==> config.mk <==
export PLATFORM = asap7
export DESIGN_NAME = scan_addr_gen_flat
export DESIGN_NICKNAME = d
export VERILOG_FILES = /design/src/rtl/scan_addr_gen_if.sv /design/src/rtl/scan_addr_gen.sv /design/src/flat_wrapper.sv
export SDC_FILE = /design/constraint.sdc
export NUM_CORES = 1
export LEC_CHECK = 0
export BUFFER_PORTS_ARGS = -buffer_cell BUFx2_ASAP7_75t_R
export CORE_MARGIN = 0.75
export CORE_UTILIZATION = 55
export CORNER = TC
export DETAILED_ROUTE_END_ITERATION = 8
export GPL_TIMING_DRIVEN = 0
export HOLD_SLACK_MARGIN = 12.0
export PLACE_DENSITY = 0.79
export SLEW_MARGIN = 20
export SYNTH_ARGS = -nofsm -noshare
export SYNTH_HDL_FRONTEND = slang
export SYNTH_SLANG_ARGS = --single-unit
==> constraint.sdc <==
# times in ps, capacitances in fF
create_clock -name CLK -period 870 [get_ports CLK]
set_clock_uncertainty 20 [all_clocks]
set_input_delay 43.5 -clock CLK [delete_from_list [all_inputs] [get_ports CLK]]
set_output_delay 43.5 -clock CLK [all_outputs]
set_load 5 [all_outputs]
==> src/rtl/scan_addr_gen_if.sv <==
// scan_addr_gen_if: control/status bundle between a scan controller and
// scan_addr_gen. The controller (master) drives the scan configuration and
// start/stop; the generator (slave) returns the decoder select and status
// pulses.
interface scan_addr_gen_if #(
  parameter int DWELL_W = 8
);
  // Control, driven by the scan controller
  logic               START;
  logic               STOP;
  logic               DIR;
  logic               LOOP;
  logic               BOUNCE;
  logic [DWELL_W-1:0] DWELL;

  // Status and address, driven by the generator
  logic               A2;
  logic               A1;
  logic               A0;
  logic               BUSY;
  logic               STEP;
  logic               DONE;

  modport master (
    output START, STOP, DIR, LOOP, BOUNCE, DWELL,
    input  A2, A1, A0, BUSY, STEP, DONE
  );

  modport slave (
    input  START, STOP, DIR, LOOP, BOUNCE, DWELL,
    output A2, A1, A0, BUSY, STEP, DONE
  );
endinterface

==> src/rtl/scan_addr_gen.sv <==
// scan_addr_gen: 3-bit scan address generator feeding a 3-to-8 decoder.
// The address steps 0..7 or 7..0, holding each value for DWELL+1 cycles.
// A scan runs a single pass or loops, and STEP/DONE pulse on each advance
// and at each end of pass.
// Optional feature macro: PINGPONG_EN. When it is defined, a latched
// BOUNCE=1 reverses direction at the far end, so a pass runs out and back.
// When it is undefined, BOUNCE is ignored and no reversal logic exists.
module scan_addr_gen #(
  parameter int DWELL_W = 8
) (
  input  logic           CLK,
  input  logic           RST,
  scan_addr_gen_if.slave bus
);

  typedef enum logic {
    IDLE = 1'b0,
    RUN  = 1'b1
  } state_t;

  state_t             state_q, state_d;
  logic [2:0]         addr_q,  addr_d;
  logic [DWELL_W-1:0] cnt_q,   cnt_d;
  logic [DWELL_W-1:0] dwell_q, dwell_d;
  logic               dir_q,   dir_d;   // current direction, 1 = down
  logic               loop_q,  loop_d;
  logic               step_q,  step_d;
  logic               done_q,  done_d;

`ifdef PINGPONG_EN
  logic               bounce_q, bounce_d;
  logic               turned_q, turned_d; // far-end turnaround already taken
`else
  // BOUNCE has no effect in this build.
  logic               unused_bounce;
  assign unused_bounce = bus.BOUNCE;
`endif

  logic               at_end;     // current address is last in current direction
  logic [2:0]         fwd_addr;   // one step in current direction (3-bit wrap)
  logic [2:0]         rev_addr;   // one step against current direction

  assign at_end   = dir_q ? (addr_q == 3'd0) : (addr_q == 3'd7);
  assign fwd_addr = dir_q ? (addr_q - 3'd1) : (addr_q + 3'd1);
  assign rev_addr = dir_q ? (addr_q + 3'd1) : (addr_q - 3'd1);

  // State and datapath registers, synchronous active-high reset.
  // NOTE: sequential state uses non-blocking assignments so every register
  // samples the previous cycle's values, independent of statement order.
  always_ff @(posedge CLK) begin
    if (RST) begin
      state_q  <= IDLE;
      addr_q   <= 3'd0;
      cnt_q    <= '0;
      dwell_q  <= '0;
      dir_q    <= 1'b0;
      loop_q   <= 1'b0;
      step_q   <= 1'b0;
      done_q   <= 1'b0;
`ifdef PINGPONG_EN
      bounce_q <= 1'b0;
      turned_q <= 1'b0;
`endif
    end else begin
      state_q  <= state_d;
      addr_q   <= addr_d;
      cnt_q    <= cnt_d;
      dwell_q  <= dwell_d;
      dir_q    <= dir_d;
      loop_q   <= loop_d;
      step_q   <= step_d;
      done_q   <= done_d;
`ifdef PINGPONG_EN
      bounce_q <= bounce_d;
      turned_q <= turned_d;
`endif
    end
  end

  // Next-state, dwell counting and address advance.
  // NOTE: every signal gets a hold/idle default before the case so no path
  // leaves one unassigned, which would infer a latch.
  always_comb begin
    state_d  = state_q;
    addr_d   = addr_q;
    cnt_d    = cnt_q;
    dwell_d  = dwell_q;
    dir_d    = dir_q;
    loop_d   = loop_q;
    step_d   = 1'b0;
    done_d   = 1'b0;
`ifdef PINGPONG_EN
    bounce_d = bounce_q;
    turned_d = turned_q;
`endif

    unique case (state_q)
      IDLE: begin
        // STOP alongside START keeps the generator idle.
        if (bus.START && !bus.STOP) begin
          dir_d    = bus.DIR;
          loop_d   = bus.LOOP;
          dwell_d  = bus.DWELL;
          addr_d   = bus.DIR ? 3'd7 : 3'd0;
          cnt_d    = '0;
          state_d  = RUN;
`ifdef PINGPONG_EN
          bounce_d = bus.BOUNCE;
          turned_d = 1'b0;
`endif
        end
      end

      RUN: begin
        if (bus.STOP) begin
          // Abort wins over a coincident dwell expiry: address frozen.
          state_d = IDLE;
        end else if (cnt_q != dwell_q) begin
          cnt_d = cnt_q + DWELL_W'(1);
        end else begin
          cnt_d = '0;
          if (!at_end) begin
            addr_d = fwd_addr;
            step_d = 1'b1;
`ifdef PINGPONG_EN
          end else if (bounce_q && !turned_q) begin
            // Far-end turnaround: reverse, no end of pass yet.
            dir_d    = !dir_q;
            addr_d   = rev_addr;
            turned_d = 1'b1;
            step_d   = 1'b1;
`endif
          end else begin
            // End of pass.
            done_d = 1'b1;
            if (loop_q) begin
              step_d = 1'b1;
`ifdef PINGPONG_EN
              if (bounce_q) begin
                // Back at the start address: turn again, start not repeated.
                dir_d    = !dir_q;
                addr_d   = rev_addr;
                turned_d = 1'b0;
              end else begin
                addr_d = fwd_addr;
              end
`else
              addr_d = fwd_addr;
`endif
            end else begin
              state_d = IDLE;
            end
          end
        end
      end

      default: state_d = IDLE;
    endcase
  end

  assign bus.A2   = addr_q[2];
  assign bus.A1   = addr_q[1];
  assign bus.A0   = addr_q[0];
  assign bus.BUSY = (state_q == RUN);
  assign bus.STEP = step_q;
  assign bus.DONE = done_q;

endmodule

==> src/flat_wrapper.sv <==
// flat-port wrapper written by rule: the top's interface ports become plain ports
module scan_addr_gen_flat 
#(
  parameter int DWELL_W = 8
)
  (CLK, RST, bus_START, bus_STOP, bus_DIR, bus_LOOP, bus_BOUNCE, bus_DWELL, bus_A2, bus_A1, bus_A0, bus_BUSY, bus_STEP, bus_DONE);
  scan_addr_gen_if #(.DWELL_W(DWELL_W)) bus_i ();
  input  logic CLK;
  input  logic RST;
  input wire logic [$bits(bus_i.START)-1:0] bus_START;
  input wire logic [$bits(bus_i.STOP)-1:0] bus_STOP;
  input wire logic [$bits(bus_i.DIR)-1:0] bus_DIR;
  input wire logic [$bits(bus_i.LOOP)-1:0] bus_LOOP;
  input wire logic [$bits(bus_i.BOUNCE)-1:0] bus_BOUNCE;
  input wire logic [$bits(bus_i.DWELL)-1:0] bus_DWELL;
  output wire logic [$bits(bus_i.A2)-1:0] bus_A2;
  output wire logic [$bits(bus_i.A1)-1:0] bus_A1;
  output wire logic [$bits(bus_i.A0)-1:0] bus_A0;
  output wire logic [$bits(bus_i.BUSY)-1:0] bus_BUSY;
  output wire logic [$bits(bus_i.STEP)-1:0] bus_STEP;
  output wire logic [$bits(bus_i.DONE)-1:0] bus_DONE;
  assign bus_i.START = bus_START;
  assign bus_i.STOP = bus_STOP;
  assign bus_i.DIR = bus_DIR;
  assign bus_i.LOOP = bus_LOOP;
  assign bus_i.BOUNCE = bus_BOUNCE;
  assign bus_i.DWELL = bus_DWELL;
  assign bus_A2 = bus_i.A2;
  assign bus_A1 = bus_i.A1;
  assign bus_A0 = bus_i.A0;
  assign bus_BUSY = bus_i.BUSY;
  assign bus_STEP = bus_i.STEP;
  assign bus_DONE = bus_i.DONE;
  scan_addr_gen #(.DWELL_W(DWELL_W)) u_core (.CLK(CLK), .RST(RST), .bus(bus_i));
endmodule
==> flow_summary.ini, run 1 <==
[outcome]
outcome = completed

[sta]
drv_slew = 0
rsz0062_at_grt = false
min_period_over_period = 0.357
finalSetupViolations = 0
slew_headroom = 0.819
period_minus_slack_ps = 310
holdWs_ps = 15.1
fmax_ghz = 3.22
tightest_slew_ps = 58.0
setup_ws_ps = 560
hold_violations = 0
finalSetupTns_ps = 0

[global_routing]
grt_overflow = 0
grt_pass1_wl_um = 478
grt_start_max_net_pins = 15
grtUsageTotal = 0.0734
grt_pass1_vias = 1144

[route]
dr_total_vias = 1197
dr.pass1.iters = 2
wire_per_inst_um = 1.44
totalWireLength_um = 289
avgViaCountPerCell = 5.96
drtIter0Drc = 7
antenna_left = 0
drc = 0

[clock_network]
clock_latency_ps = 50
cts_root_buffer = BUFx2
cts_buffers = 3
clk_pin_slew_ps = 43
cts_tree = done
cts_sinks = 24
post-cts-setup-buffers = 0
htreeDepth = 1
cts_resized = 0
clockBufferDepth = 2
cts_hold_buf = 14

[finish]
finalNonFillerCells = 201
nets = 178
fin_util = 0.710
final_cell_area_sq_um = 21.5
antenna_cells = 0
drive_gt1_frac = 0.522
syn2layout_area_growth_pct = 21.9
n_fill_cell = 148

[die]
coreArea_sq_um = 30.3
ios = 21
rows = 20
initial_utilization = 0.582
die_x_um = 7.17
dieArea_sq_um = 51.3
die_h_um = 7.17

[critical_path]
r2r-end = u_core.cnt_q[7]
path_buf_inv = 0
regToRegSetupSlack_ps = 560
worstPathMaxFanout = 5
rr_startpoint = u_core.cnt_q[1]
worst_ep_required_time_ps = 890
worstPathArrival_ps = 330
cp-end-kind = register
slowest_stage = DFFHQNx1
crit_family = simple AND/OR/NAND/NOR gates
path_class = register to register
reg2reg_depth = 6
crit_path_max_incr_delay_ps = 72
crit_chain = OR2x2 -> AO211x2 -> OR4x2 -> OR3x1 -> XOR2x2 -> AND2x4
cp-start-kind = register

[synthesis]
synthTopCellsByArea = DFFHQNx1, XOR2x2, OA211x2, NAND2x1, OR4x1
syn_area_sq_um = 17.7
seq_area_frac_synth = 0.396
syn_avg_cell_area_sq_um = 0.142
ys_top_cells_by_count = DFFHQNx1, NAND2x1, OA211x2, XOR2x2, INVx1
synth_top_area_frac = 0.396
synth-async-reset-ratio = 0
ys_types = 27
synthFlopType = DFFHQNx1
yosysMostFrequentCell = DFFHQNx1
synth.largest_area_cell = DFFHQNx1
yosys_register_bits = 24
ys_warn_count = 1
syn-num-nets = 140
syn_inst = 124

[placed_design]
dp_hpwl_um = 213
port_buffers = 18
gp_routability_congestion = 0.491
dpl_cell_area_sq_um = 20.1
dp_slack_ps = 562
placed_cells = 182

[min_path]
hp-start = bus_DWELL[4]
hold-path-endpoint = u_core.dwell_q[4]
whs_path_depth = 3
hp-class = input pin to register

[power_and_ir_drop]
power_density_nw_per_um2 = 3110
max-vdd-ir-drop_mv = 2.14
power_uw = 66.9
p_leak_nw = 18.0

[job]
cap_violations = 0
## how the worst max path moves through the flow
| stage | start | endpoint | slack, ps | cells after the start |
|---|---|---|---|---|
| floorplan | u_core.cnt_q[0] | u_core.cnt_q[7] | 573 | 6 |
| global placement | u_core.cnt_q[0] | u_core.cnt_q[7] | 565 | 6 |
| detailed placement | u_core.cnt_q[0] | u_core.cnt_q[7] | 562 | 6 |
| CTS | u_core.cnt_q[0] | u_core.cnt_q[7] | 560 | 6 |
| global route | u_core.cnt_q[0] | u_core.cnt_q[7] | 554 | 6 |
| finish | u_core.cnt_q[1] | u_core.cnt_q[7] | 560 | 6 |
## power by group
| part | switching, mW | internal, mW | total [mW] | leakage [nW] |
|---|---|---|---|---|
| sequential | 0.00196 | 0.0345 | 0.0365 | 5.35 |
| clock | 0.0102 | 0.00409 | 0.0143 | 0.281 |
| combinational | 0.00738 | 0.00870 | 0.0161 | 12.4 |
| total | 0.0195 | 0.0473 | 0.0669 | 18.0 |
## flip-flops by register name, summed over array words and instances (netlist names)
signal	cells
u_core.bus.DONE	1
u_core.cnt_q	8
u_core.dir_q	1
u_core.loop_q	1
u_core.dwell_q	8
u_core.bus.STEP	1
u_core.bus.BUSY	1
u_core.addr_q	3
## routing by layer
layer	wire length, um	up-vias	GRT usage
M1	-	496	-
M2	115	621	0.161
M3	141	67	0.154
M4	25	13	0.0225
M5	7	0	0.0198
M6	0	0	0
M7	0	-	0
## layout make-up
class,count,area (sq um),area share
Multi-Input combinational cell,84,9.77,0.454
Buffer,5,0.379,0.0176
Clock inverter,1,0.0729,0.00339
Timing Repair Buffer,33,2.41,0.112
Clock buffer,3,0.219,0.0102
Tap cell,40,1.17,0.0542
Sequential cell,24,7.00,0.325
Inverter,11,0.510,0.0237
## worst register-to-register path, delay by kind of cell (launching register included)
| family | cells | stage delay (ps) |
|---|---|---|
| DFF | 1 | 72 |
| xor gates and xnor gates | 1 | 37 |
| and+or+nand+nor | 4 | 142 |
| AOI/OAI and AO/OA | 1 | 30 |
## cell families after synthesis
logic type / share of synthesized area
simple gates: 0.200
xor+xnor: 0.127
fa+ha+maj: 0.0116
flops: 0.396
buf+inv: 0.0504
compound gates: 0.215
## cells in the final DEF, fill, tap and decap left out
master,Yosys,routed
AOI211x1,1,1
AND2x2,3,3
AO21x1,5,5
INVx1,9,9
AOI221x1,1,1
XNOR2x2,3,3
AND3x1,2,2
AND2x4,1,1
BUFx3,1,1
NAND2x1,11,11
AOI21x1,4,4
OR2x2,2,2
AND3x2,3,3
OR4x2,1,1
OAI21x1,4,4
FAx1,1,1
OA31x2,1,1
INVx3,0,1
BUFx2,4,40
OA21x2,3,3
NOR2x1,5,5
OA211x2,11,11
DFFHQNx1,24,24
XOR2x2,11,11
OR3x1,5,5
OR4x1,5,5
INVx2,2,2
AO211x2,1,1
No activity file was read; power rests on OpenSTA's default activity.
==> run 2: changes to the inputs <==
==> constraint.sdc (replaced) <==
# times in ps, capacitances in fF
create_clock -name CLK -period 300 [get_ports CLK]
set_clock_uncertainty 20 [all_clocks]
set_input_delay 15 -clock CLK [delete_from_list [all_inputs] [get_ports CLK]]
set_output_delay 15 -clock CLK [all_outputs]
set_load 5 [all_outputs]
==> flow_summary.ini, run 2 (same netlist as run 1, synthesis figures left out) <==
[outcome]
outcome = completed

[die]
initial_utilization = 0.582
coreArea_sq_um = 30.3
dieArea_sq_um = 51.3
die_h_um = 7.17
ios = 21
die_x_um = 7.17
rows = 20

[sta]
min_period_over_period = 0.986
period_minus_slack_ps = 296
holdWs_ps = 15.0
finalSetupTns_ps = 0
slew_headroom = 0.820
fmax_ghz = 3.38
tightest_slew_ps = 57.7
drv_slew = 0
finalSetupViolations = 0
rsz0062_at_grt = false
hold_violations = 0

[finish]
drive_gt1_frac = 0.608
reg_top3 = u_core.cnt_q: 8 flops, u_core.dwell_q: 8 flops, u_core.addr_q: 3 flops
syn2layout_area_growth_pct = 36.5
layout_common_cells = BUFx2, DFFHQNx1, NAND2x1, OA211x2, XOR2x2
antenna_cells = 0
final_common_cell = BUFx2
nets = 211
fin_util = 0.795

[power_and_ir_drop]
max-vdd-ir-drop_mv = 6.49
power_density_nw_per_um2 = 8390
p_leak_nw = 21.6

[route]
avgViaCountPerCell = 6.02
totalWireLength_um = 334
dr.pass1.iters = 1
antenna_left = 0
wire_per_inst_um = 1.43
dr_total_vias = 1408
drtIter0Drc = 0
drc = 0

[clock_network]
clk_pin_slew_ps = 43
clock_latency_ps = 50
cts_buffers = 3
cts_sinks = 24
cts_root_buffer = BUFx2
cts_tree = done
clockBufferDepth = 2
htreeDepth = 1

[job]
cap_violations = 0

[min_path]
hp-class = input pin to register
whs_path_depth = 5
hold-path-endpoint = u_core.cnt_q[1]
hp-start = bus_START

[placed_design]
dp_hpwl_um = 213
gp_routability_congestion = 0.491
port_buffers = 18

[critical_path]
crit_path_max_incr_delay_ps = 62
r2r-end = u_core.cnt_q[7]
slowest_stage = DFFHQNx1
worst_ep_required_time_ps = 320
rr_startpoint = u_core.cnt_q[1]
crit_chain = OR2x2 -> AO211x2 -> OR4x2 -> OR3x1 -> XOR2x2 -> AND2x4
path_class = register to register
cp-start-kind = register
regToRegSetupSlack_ps = 4
worstPathMaxFanout = 5
worstPathArrival_ps = 315
reg2reg_depth = 6
cp-end-kind = register
path_buf_inv = 0
crit_family = simple AND/OR/NAND/NOR gates

[global_routing]
grt_pass1_vias = 1265
grt_start_max_net_pins = 15
grt_pass1_wl_um = 533
grtUsageTotal = 0.0824
grt_overflow = 0
[run 2: changes by cell type in the layout (fill, tap and decap cells not counted), sizes merged]
cell  change
BUF      +33
[run 2: power by group]
group	total (mW)	internal, mW	switching, mW
clock network	0.0416	0.0119	0.0297
logic	0.0551	0.0309	0.0242
registers	0.106	0.100	0.00541
[run 2: worst max-delay path by stage]
stage | cells past startpoint | end | start | slack (ps)
6_report | 6 | u_core.cnt_q[7] | u_core.cnt_q[1] | 4
5_1_grt | 6 | u_core.cnt_q[7] | u_core.cnt_q[1] | 0.4
4_1_cts | 6 | u_core.cnt_q[7] | u_core.cnt_q[1] | 6
3_5_place_dp | 6 | u_core.cnt_q[7] | u_core.cnt_q[0] | -8
3_3_place_gp | 6 | u_core.cnt_q[7] | u_core.cnt_q[0] | -5
2_1_floorplan | 6 | u_core.cnt_q[7] | u_core.cnt_q[0] | 3
[run 2: worst reg2reg max path: stages (launching register included)]
cell	delay, ps
DFFHQNx1	62
OR2x2	28
AO211x2	30
OR4x2	56
OR3x1	37
XOR2x2	37
AND2x4	18
[run 2: layout make-up]
class,instances,area [sq um]
buffer,5,0.379
clock buffer,3,0.219
clock inverter,1,0.0729
fill,135,6.23
inverter,11,0.510
multi-input combinational,84,9.83
sequential,24,7.00
tap,40,1.17
timing repair buffer,66,4.93
[run 2: through the flow]
stage	setup WS, ps	power, mW	std cells	area (sq um)
6_report	4.25	0.202	234	24.1
5_1_grt	0.379	0.208	234	24.1
4_1_cts	6.02	0.201	228	23.5
3_5_place_dp	-7.90	0.153	182	20.1
3_3_place_gp	-4.69	0.153	182	20.1
2_1_floorplan	3.48	0.145	124	17.7
[run 2: routing by layer]
metal | track usage | share of wire | routed length (um)
M7 | 0 | 0 | 0
M6 | 0 | 0 | 0
M5 | 0.0215 | 0.018 | 6
M4 | 0.0208 | 0.066 | 22
M3 | 0.178 | 0.52 | 174
M2 | 0.179 | 0.39 | 129
[run 2: what timing repair did]
item,CTS,global route
setup buffers,3,5
hold buffers,39,1
setup endpoints to repair,1,1
endpoints found under the hold margin,24,1
resized for setup,0,1
==> run 3: changes to the inputs <==
==> constraint.sdc (replaced) <==
# times in ps, capacitances in fF
create_clock -name CLK -period 320 [get_ports CLK]
set_clock_uncertainty 20 [all_clocks]
set_input_delay 16 -clock CLK [delete_from_list [all_inputs] [get_ports CLK]]
set_output_delay 16 -clock CLK [all_outputs]
set_load 5 [all_outputs]
==> flow_summary.ini, run 3 (same netlist as run 1, synthesis figures left out) <==
[finish]
final_cell_area_sq_um = 23.3
fin_util = 0.767
layout_common_cells = BUFx2, DFFHQNx1, NAND2x1, OA211x2, XOR2x2
antenna_cells = 0
finalNonFillerCells = 225
final_common_cell = BUFx2
nets = 202
drive_gt1_frac = 0.584
reg_top3 = u_core.cnt_q: 8 flops, u_core.dwell_q: 8 flops, u_core.addr_q: 3 flops
syn2layout_area_growth_pct = 31.8

[route]
dr_total_vias = 1324
drc = 0
dr.pass1.iters = 3
drtIter0Drc = 3
totalWireLength_um = 319
antenna_left = 0
avgViaCountPerCell = 5.88
wire_per_inst_um = 1.42

[power_and_ir_drop]
p_int_uw = 133
max-vdd-ir-drop_mv = 5.96
power_density_nw_per_um2 = 8080
p_leak_nw = 20.0
comb_power_share = 0.265
switching_share = 0.293
pwr-share-seq = 0.528
p_switching_uw = 55.2
power_uw = 188
pwr-share-clk = 0.207

[critical_path]
worstPathArrival_ps = 334
regToRegSetupSlack_ps = 10
cp-start-kind = register
r2r-end = u_core.cnt_q[7]
worstPathMaxFanout = 5
cp-end-kind = register
path_class = register to register
reg2reg_depth = 6
rr_startpoint = u_core.cnt_q[0]
worst_ep_required_time_ps = 343

[global_routing]
grt_pass1_vias = 1257
grt_overflow = 0
grt_util_m3 = 0.177
m2_usage = 0.180
grt_pass1_wl_um = 534
top_usage_layer = M2
grt_start_max_net_pins = 15
grt_util_m4 = 0.0216
grtUsageTotal = 0.0826

[clock_network]
clock_latency_ps = 50
cts_resized = 0
clockBufferDepth = 2
htreeDepth = 1
cts_tree = done
post-cts-setup-buffers = 0
cts_buffers = 3
cts_root_buffer = BUFx2
clk_pin_slew_ps = 43
cts_sinks = 24

[die]
die_x_um = 7.17
ios = 21
die_h_um = 7.17
rows = 20
dieArea_sq_um = 51.3
coreArea_sq_um = 30.3
initial_utilization = 0.582

[sta]
hold_violations = 0
finalSetupTns_ps = 0
rsz0062_at_grt = false
min_period_over_period = 0.969
finalSetupViolations = 0
holdWs_ps = 13.0
drv_slew = 0
slew_headroom = 0.819
period_minus_slack_ps = 310
setup_ws_ps = 9.87
tightest_slew_ps = 57.9
fmax_ghz = 3.22

[placed_design]
dp_slack_ps = 12.1
dp_hpwl_um = 213
placed_cells = 182
gp_routability_congestion = 0.491
port_buffers = 18
dpl_cell_area_sq_um = 20.1

[min_path]
hp-start = bus_STOP
whs_path_depth = 5
hold-path-endpoint = u_core.bus.DONE
hp-class = input pin to register

[job]
cap_violations = 0

[outcome]
outcome = completed
-- run 3: cell types whose count changed in the layout (fill, tap and decap cells not counted) --
cell,change
BUFx2,-1
NOR2x1,+1
BUFx3,-8
NOR2x2,-1
-- run 3: cell type report --
class | count | area, sq um
plain buffers | 5 | 0.379
clock buffers | 3 | 0.219
clock inverters | 1 | 0.0729
fillers | 139 | 7.06
inverters | 11 | 0.510
multi-input cells | 84 | 9.77
flip-flops and latches | 24 | 7.00
well taps | 40 | 1.17
repair buffers | 57 | 4.16
-- run 3: metal layers --
| metal | part of all wire | vias to the layer above | routed length (um) |
|---|---|---|---|
| M7 | 0 | - | 0 |
| M6 | 0 | 0 | 0 |
| M5 | 0.025 | 0 | 8 |
| M4 | 0.088 | 11 | 28 |
| M3 | 0.51 | 75 | 162 |
| M2 | 0.37 | 694 | 119 |
| M1 | - | 544 | - |
-- run 3: worst max-delay path by stage --
stage                          from  slack, ps  cells past startpoint               to
floorplan           u_core.cnt_q[0]         23                      6  u_core.cnt_q[7]
global placement    u_core.cnt_q[0]         15                      6  u_core.cnt_q[7]
detailed placement  u_core.cnt_q[0]         12                      6  u_core.cnt_q[7]
CTS                 u_core.cnt_q[0]         10                      6  u_core.cnt_q[7]
global route        u_core.cnt_q[0]          3                      6  u_core.cnt_q[7]
finish              u_core.cnt_q[0]         10                      6  u_core.cnt_q[7]
-- run 3: critical path, stage by stage, from the launching register on --
cell and delay [ps]:
DFFHQNx1 75, OR2x2 32, AO211x2 30, OR4x2 55, OR3x1 37, XOR2x2 37, AND2x4 18
-- run 3: power by group through the flow --
stage          sequential (mW)  combinational [mW]  clock, mW
2_1_floorplan            0.103              0.0336          0
3_3_place_gp             0.103              0.0400          0
3_5_place_dp             0.103              0.0405          0
4_1_cts                 0.0992              0.0491     0.0393
5_1_grt                 0.0998              0.0520     0.0418
6_report                0.0994              0.0498     0.0389
-- run 3: timing repair --
item / 4_1_cts / 5_1_grt
setup endpoints to repair: 0 / 0
hold buffers: 39 / 0
hold endpoints to repair: 24 / 0
